<file path="src/rtl/star_box_drawer.sv">
// star_box_drawer: walks a latched box in raster order plotting its outline, or every pixel when STAR_BOX_FILL_EN is defined
module star_box_drawer #(
  parameter int XSZ = 3,
  parameter int YSZ = 3,
  parameter int COL_SZ = 3,
  parameter logic [COL_SZ-1:0] BOX_COLOUR = 3'b100
) (
  input  logic              clk,
  input  logic              resetn,
  input  logic              goDraw,
  input  logic [XSZ-1:0]    left,
  input  logic [XSZ-1:0]    right,
  input  logic [YSZ-1:0]    top,
  input  logic [YSZ-1:0]    bottom,
  output logic [XSZ-1:0]    xOut,
  output logic [YSZ-1:0]    yOut,
  output logic [COL_SZ-1:0] colour,
  output logic              plotEn,
  output logic              doneDraw,
  output logic              busy
);
  typedef enum logic [1:0] {IDLE, SCAN, DONE, WAIT_RELEASE} state_t;
  state_t state_q, state_d;
  logic [XSZ-1:0] x_q, x_d, l_q, l_d, r_q, r_d;
  logic [YSZ-1:0] y_q, y_d, t_q, t_d, b_q, b_d;
  logic [COL_SZ-1:0] colour_q, colour_d;
  logic plot_q, plot_d, done_q, done_d, busy_q, busy_d, on_box;
  always_comb begin
    state_d = state_q;
    x_d = x_q;
    y_d = y_q;
    l_d = l_q;
    r_d = r_q;
    t_d = t_q;
    b_d = b_q;
    case (state_q)
      IDLE: if (goDraw) begin
        l_d = left;
        r_d = right;
        t_d = top;
        b_d = bottom;
        x_d = left;
        y_d = top;
        state_d = (left > right || top > bottom) ? DONE : SCAN;
      end
      SCAN: if (!goDraw) state_d = IDLE;
        else if (x_q != r_q) x_d = x_q + XSZ'(1);
        else if (y_q != b_q) begin
          x_d = l_q;
          y_d = y_q + YSZ'(1);
        end
        else state_d = DONE;
      DONE: state_d = WAIT_RELEASE;
      default: state_d = goDraw ? WAIT_RELEASE : IDLE;
    endcase
`ifdef STAR_BOX_FILL_EN
    on_box = 1'b1;
`else
    on_box = x_d == l_d || x_d == r_d || y_d == t_d || y_d == b_d;
`endif
    plot_d = state_d == SCAN && on_box;
    colour_d = plot_d ? BOX_COLOUR : '0;
    done_d = state_d == DONE;
    busy_d = state_d == SCAN || state_d == DONE;
  end
  always_ff @(posedge clk) begin
    if (!resetn) begin
      state_q <= IDLE;
      x_q <= '0;
      y_q <= '0;
      l_q <= '0;
      r_q <= '0;
      t_q <= '0;
      b_q <= '0;
      colour_q <= '0;
      plot_q <= 1'b0;
      done_q <= 1'b0;
      busy_q <= 1'b0;
    end else begin
      state_q <= state_d;
      x_q <= x_d;
      y_q <= y_d;
      l_q <= l_d;
      r_q <= r_d;
      t_q <= t_d;
      b_q <= b_d;
      colour_q <= colour_d;
      plot_q <= plot_d;
      done_q <= done_d;
      busy_q <= busy_d;
    end
  end
  assign xOut = x_q;
  assign yOut = y_q;
  assign colour = colour_q;
  assign plotEn = plot_q;
  assign doneDraw = done_q;
  assign busy = busy_q;
endmodule
</file>
<file path="config.mk">
export PLATFORM = asap7
export DESIGN_NAME = star_box_drawer
export DESIGN_NICKNAME = d
export VERILOG_FILES = /design/src/rtl/star_box_drawer.sv
export SDC_FILE = /design/constraint.sdc
export NUM_CORES = 1
export LEC_CHECK = 0
export BUFFER_PORTS_ARGS = -buffer_cell BUFx4_ASAP7_75t_R
export CORE_MARGIN = 1
export CORE_UTILIZATION = 46
export CORNER = BC
export CTS_CLUSTER_SIZE = 40
export DETAILED_ROUTE_END_ITERATION = 12
export GPL_TIMING_DRIVEN = 0
export PLACE_DENSITY = 0.7
export SYNTH_ARGS = -nofsm -noshare
export SYNTH_HDL_FRONTEND = slang
export SYNTH_SLANG_ARGS = --single-unit
</file>
<file path="constraint.sdc">
# times in ps, capacitances in fF
create_clock -name clk -period 240 [get_ports clk]
set_input_delay 0 -clock clk [delete_from_list [all_inputs] [get_ports clk]]
set_output_delay 0 -clock clk [all_outputs]
set_load 1 [all_outputs]
</file>
==> impl_results.md, run 1 <==
- Status: finished with violations
- Violated checks: setup timing
- Crit path launch type: flip-flop
- Clock Latency Late Sink: 36 ps
- Max_cap viols: 0
- Total Routing Usage GR: 6.97%
- Starting Density: 47.0%
- Setup Slack @ Placement: -20.2 ps
- Residual DRC: 0
- Class of the most critical setup path: reg2reg
- H-tree level count: 1
- DP Wirelength: 376 µm
- Slew Viols, Final: 0
- Final Instance Area: 32.0 µm²
- Power Density: 18,800 mW/mm²
- Count of cell types in the netlist: 40
- Register area share after synthesis: 26.4%
- Port buffer count: 23
- Largest net degree at the start of global routing: 13
- CP arrival: 282 ps
- Power share of the sequential group: 30.9%
- Routed wl M3: 235 µm
- Max_slew headroom: 87.5%
- Hold Path Cell Cnt: 3
- Clock Skews: 3.30 ps
- Die height: 9.43 µm
- Leading post-synthesis cells by cell area: DFFHQNx1 26%, AO21x1 7.9%, AND2x2 7.2%, XNOR2x2 5.7%, NOR2x1 4.8%
- Drt wl/cell: 1.57 µm
- CP required: 278 ps
- Critical path capture point type: flip-flop
- Commonest cells after routing, fill and taps aside: 24 x BUFx2, 23 x AO21x1, 23 x BUFx4
- Clk pwr share: 11.3%
- Synth Cell Area: 25.4 µm²
- Worst VDD drop: 3.48 mV
- CTS root buffer: BUFx2
- Minimum clock period: 244 ps
- Final net count: 275
- Num rows: 27
- Dpl cell area: 29.3 µm²
- Final wirelength: 491 µm
- CTS Sinks: 23
- DR pass1 iterations: 3
- Tcrit/Tclk final: 102%
- Final setup fails: 1
- Leak: 21.7 nW
- R2r setup slk: -4 ps
- P&R area growth vs syn: 26.2%
- Synth Instances: 203
- Critical Path Max Stage Delay: 49 ps
- HP Start: left[2]
- Synth warnings: 1
- Number of DRC markers in iteration 0: 49
- Final WS setup: -3.90 ps
- # diodes: 0
- Actual slew at the worst max-slew pin: 39.9 ps
- Remaining global-route overflow: 0
- CORE AREA: 53.9 µm²
- Die W: 9.43 µm
- FF-to-FF End: colour[2]
- Post-synth top area share: 26.4%
- Via count: 1,943
- Reg2reg start: xOut[2]
- Achievable frequency: 4100 MHz
- Total power: 604 µW
- Most common cell after layout, fill and taps aside: BUFx2
- Psw: 216 µW
- Worst hold path type: in2reg
- Share of layout cells above drive strength 1: 53.3%
- Synthesized area per cell: 0.125 µm²
- Post-route ant nets: 0
- Cells along the critical path: XOR2x2 -> OR5x1 -> OR4x1 -> AO221x2 -> AND2x2 -> OA211x2 -> AO21x1 -> OA31x2
- Critical path peak fanout: 4
- Fin Hold WS: 1.46 ps
- Global-route wire length before repair: 792 µm
- Area leader, netlist: DFFHQNx1
- Int Pwr: 387 µW
- I/O pin total: 27
- M4 routed WL: 43 µm
- FF+latch count, synth: 23
- Number of global-route vias before repair: 1,751
- Critical-path top delay cell: DFFHQNx2
- Worst reg2reg path depth: 8
- Total CTS buffers: 3
- RSZ-0062 raised after global routing: yes
- Hold Fails Final Rpt: 0
- Switching Fraction: 35.8%
- Clock Tree Buf Depth: 2
- Hold EP: l_q[2]
- Die footprint: 88.8 µm²
- CTS tree: built
- M2 wire length: 195 µm
- Vias/cell: 6.21
- Share of total power in combinational logic: 57.8%
- Clock Pin Slew Worst Setup and Hold Paths: 30 ps
- GPL Wtd Cong: 0.506
worst max-delay path: cells and delay by family (launching register included):
family	cells	cell delay, ps
AO/OA/AOI/OAI	4	85
AND/OR/NAND/NOR	3	82
flip-flops	1	49
XOR/XNOR	1	29
flip-flops by register name, indices dropped and copies added (netlist names):
name and cells:
b_q 3, l_q 3, r_q 3, t_q 3, xOut 3, yOut 3
state_q 2, busy 1, colour 1, doneDraw 1
logic make-up (layout without fill, tap and decap cells):
kind of cell               Yosys count  in the layout  share of synthesized area, %
xor gates and xnor gates            17             17                          10.8
other                                1              2                         0.172
AOI/OAI and AO/OA                   54             54                          25.6
DFF                                 23             23                          26.4
adders and majority gates            2              2                          1.03
buffers and inverters               33             88                          8.74
and+or+nand+nor                     73             73                          27.2
cells in the mapped netlist:
library cell and instances:
OA31x2 3, OR4x1 4, BUFx12f 1, NAND2x1 12, AO22x1 1, OR3x1 5, DFFHQNx1 23, INVx1 21
AND4x1 5, AND5x1 1, NAND2x2 1, BUFx2 7, XNOR2x2 9, AO221x1 1, NOR2x1 14, AO21x1 23
AO211x2 2, OAI21x1 3, XOR2x1 1, OA21x2 5, NOR3x1 1, AO31x2 1, TIELOx1 1, AND2x2 21
OR2x2 2, AOI221x1 1, AO221x2 1, MAJx2 2, BUFx3 1, AND3x4 1, AO32x1 1, OAI22x1 2
BUFx6f 3, XOR2x2 7, OA22x2 2, AND3x1 4, OA211x2 7, AOI21x1 1, OR5x1 1, NAND3x1 1
final cells by class:
cell class,instances,area [µm²]
plain buffers,11,1.09
flip-flops and latches,23,6.78
well taps,54,1.57
tie cells,2,0.0875
inverters,21,0.919
multi-input cells,146,16.5
fillers,276,21.9
repair buffers,52,4.72
clock buffers,4,0.292
through the flow:
stage / util (%) / instances / setup TNS [ps]
finish: 59.4 / 313 / -3.90
global route: 59.4 / 313 / -7.74
CTS: 59.0 / 311 / -2.39
detailed placement: 54.4 / 281 / -20.2
global placement: 54.4 / 281 / -19.7
floorplan: - / 204 / -6.91
per-layer routing:
metal | track usage (%) | vias up | part of all wire [%]
M7 | 0 | - | 0
M6 | 0 | 0 | 0
M5 | 2.29 | 0 | 3.3
M4 | 1.16 | 18 | 8.8
M3 | 13.8 | 103 | 48
M2 | 16.3 | 1022 | 40
M1 | - | 800 | -
power groups by stage:
stage | clock network [mW] | registers, mW | logic (mW)
2_1_floorplan | 0 | 0.193 | 0.272
3_3_place_gp | 0 | 0.195 | 0.315
3_5_place_dp | 0 | 0.195 | 0.316
4_1_cts | 0.0693 | 0.187 | 0.344
5_1_grt | 0.0716 | 0.188 | 0.360
6_report | 0.0684 | 0.187 | 0.349
worst max-delay path by stage:
stage | end | slack (ps) | cells after the start | start
CTS | colour[2] | -2 | 8 | b_q[0]
finish | colour[2] | -4 | 8 | xOut[2]
detailed placement | colour[2] | -20 | 9 | state_q[1]
global route | colour[2] | -8 | 8 | b_q[0]
global placement | colour[2] | -20 | 9 | state_q[1]
floorplan | colour[2] | -7 | 8 | xOut[2]
timing repair:
item,CTS,global route
setup endpoints to repair,1,1
endpoints found under the hold margin,17,0
hold buffers,15,0
pin swaps,3,13
resized for setup,8,1
setup buffers,11,3
Note: power is estimated with default switching activity, not from simulation.
==> run 2, diff against run 1 <==
- REMOVE_ABC_BUFFERS: unset -> 1
==> impl_results.md, run 2 (synthesis gave the netlist of run 1 again) <==
- P&R area growth vs syn: 24.0%
- Setup TNS: -5.71 ps (-1.81 ps)
- Max_slew headroom: 85.2% (-2.3 points)
- Clock Latency Late Sink: 37 ps (about the same)
- # fillers: 307 (+11%)
- R2r setup slk: -6 ps (-2 ps)
- Violated checks: setup timing
- CP endpoint: colour[2]
- Commonest cells after routing, fill and taps aside: 24 x BUFx4, 23 x AO21x1, 21 x INVx1, 21 x AND2x2, 21 x BUFx2
- Hold Fails Final Rpt: 0 (unchanged)
- Reg2reg start: r_q[1]
- Remaining global-route overflow: 0 (unchanged)
- CP required: 271 ps (-7 ps)
- Status: finished with violations
- I/O pin total: 27 (unchanged)
- Worst reg2reg path depth: 8 (unchanged)
- Final net count: 270 (-1.8%)
- Clock Skews: 3.59 ps (+0.288 ps)
- Minimum clock period: 246 ps (+1.81 ps)
- Share of layout cells above drive strength 1: 53.1% (-0.13 points)
- FF-to-FF End: colour[2]
- Drt wl/cell: 1.65 µm (+5.1%)
- H-tree level count: 1 (unchanged)
- RSZ-0062 raised after global routing: yes
- Number of DRC markers in iteration 0: 58 (+18%)
- Total Routing Usage GR: 7.32% (+0.35 points)
- # diodes: 0 (unchanged)
- Critical path capture point type: flip-flop
- Worst hold path type: in2reg
- Die W: 9.43 µm (unchanged)
- Leak: 21.1 nW (-2.5%)
- Total power: 618 µW (+2.3%)
- CTS Sinks: 23 (unchanged)
- Residual DRC: 0 (unchanged)
- CORE AREA: 53.9 µm² (unchanged)
- Port buffer count: 24 (+4.3%)
- Number of global-route vias before repair: 1,825 (+4.2%)
- Final WS setup: -5.71 ps (-1.81 ps)
- Die footprint: 88.8 µm² (unchanged)
- Total CTS buffers: 3 (unchanged)
- Critical path peak fanout: 8 (+4)
- Tcrit/Tclk final: 102% (+0.75 points)
- Post-route ant nets: 0 (unchanged)
- Starting Density: 47.0% (unchanged)
- Slew Viols, Final: 0 (unchanged)
- Fin Hold WS: 2.60 ps (+1.13 ps)
- GPL Wtd Cong: 0.513 (+1.3%)
- Power Density: 19,600 mW/mm² (+4.2%)
- Final setup fails: 1 (unchanged)
- DR pass1 iterations: 3 (unchanged)
- CP arrival: 277 ps (-5 ps)
- Max_cap viols: 0 (unchanged)
- Actual slew at the worst max-slew pin: 47.4 ps (+7.50 ps)
- Clock Pin Slew Worst Setup and Hold Paths: 31 ps (about the same)
- Die height: 9.43 µm (unchanged)
- Class of the most critical setup path: reg2reg
- Worst VDD drop: 3.75 mV (+7.8%)
- Via count: 1,954 (+0.57%)
- Vias/cell: 6.34 (+2.2%)
- CTS root buffer: BUFx2
- Final wirelength: 508 µm (+3.5%)
- CTS tree: built
- Achievable frequency: 4070 MHz (-0.74%)
- Largest net degree at the start of global routing: 22 (+9)
- Crit path launch type: flip-flop
- Most common cell after layout, fill and taps aside: BUFx4
- Clock Tree Buf Depth: 2 (unchanged)
- DP Wirelength: 358 µm (-4.7%)
- Num rows: 27 (unchanged)
- CP startpoint: r_q[1]
- Global-route wire length before repair: 824 µm (+4.0%)
==> run 2: changes by cell type in the layout (fill, tap and decap cells not counted), sizes merged <==
| cell | delta |
|---|---|
| BUF | -6 |
| AND3 | +1 |
==> run 2: critical path, cell delays in order (launching register included) <==
cell      delay [ps]
DFFHQNx1          47
XOR2x2            29
NOR3x1            27
AND4x1            31
OA31x2            24
XOR2x1            16
OA211x2           23
AO32x1            20
OA31x2            20
==> run 2: worst min path at each step <==
stage,startpoint,endpoint,slack [ps],depth (start not counted)
2_1_floorplan,goDraw,busy,3,1
3_3_place_gp,goDraw,busy,27,2
3_5_place_dp,goDraw,busy,27,2
4_1_cts,bottom[1],b_q[1],1,3
5_1_grt,bottom[1],b_q[1],1,3
6_report,bottom[1],b_q[1],3,3
==> run 2: area by class of cell <==
| cell class | count | area [µm²] | share of cell area, % |
|---|---|---|---|
| Tap cell | 54 | 1.57 | 5.01 |
| Tie cell | 2 | 0.0875 | 0.278 |
| Sequential cell | 23 | 6.82 | 21.7 |
| Clock buffer | 4 | 0.452 | 1.44 |
| Timing Repair Buffer | 57 | 5.07 | 16.1 |
| Multi-Input combinational cell | 147 | 16.5 | 52.5 |
| Inverter | 21 | 0.919 | 2.92 |
==> run 2: what timing repair did <==
action / in CTS / in global routing
pin swaps: 12 / 0
setup endpoints to repair: 1 / 1
setup buffers: 13 / 2
gates resized for setup: 9 / 0
hold buffers: 18 / 0
hold endpoints to repair: 19 / 0
gates cloned: 1 / 0
==> run 2: report_power, final <==
part | internal (mW) | leakage, nW | switching, mW
registers | 0.174 | 4.07 | 0.0162
logic | 0.183 | 16.7 | 0.152
clock network | 0.0454 | 0.359 | 0.0472
==> run 2: metrics by stage <==
stage	setup WS [ps]	utilization, %	cells	area [µm²]
after global placement	-38.4	52.2	270	28.1
after global routing	-7.12	58.3	308	31.4
after CTS	-1.70	58.0	306	31.3
after detailed placement	-37.1	52.2	270	28.1
after floorplan	-19.5	-	192	24.1
final	-5.71	58.3	308	31.4
==> run 2: routing by layer <==
layer	GRT usage, %	wire, µm	part of all wire, %
M7	0	0	0
M4	1.54	44	8.7
M5	2.92	19	3.7
M6	0	0	0
M2	16.5	198	39
M3	14.5	245	48
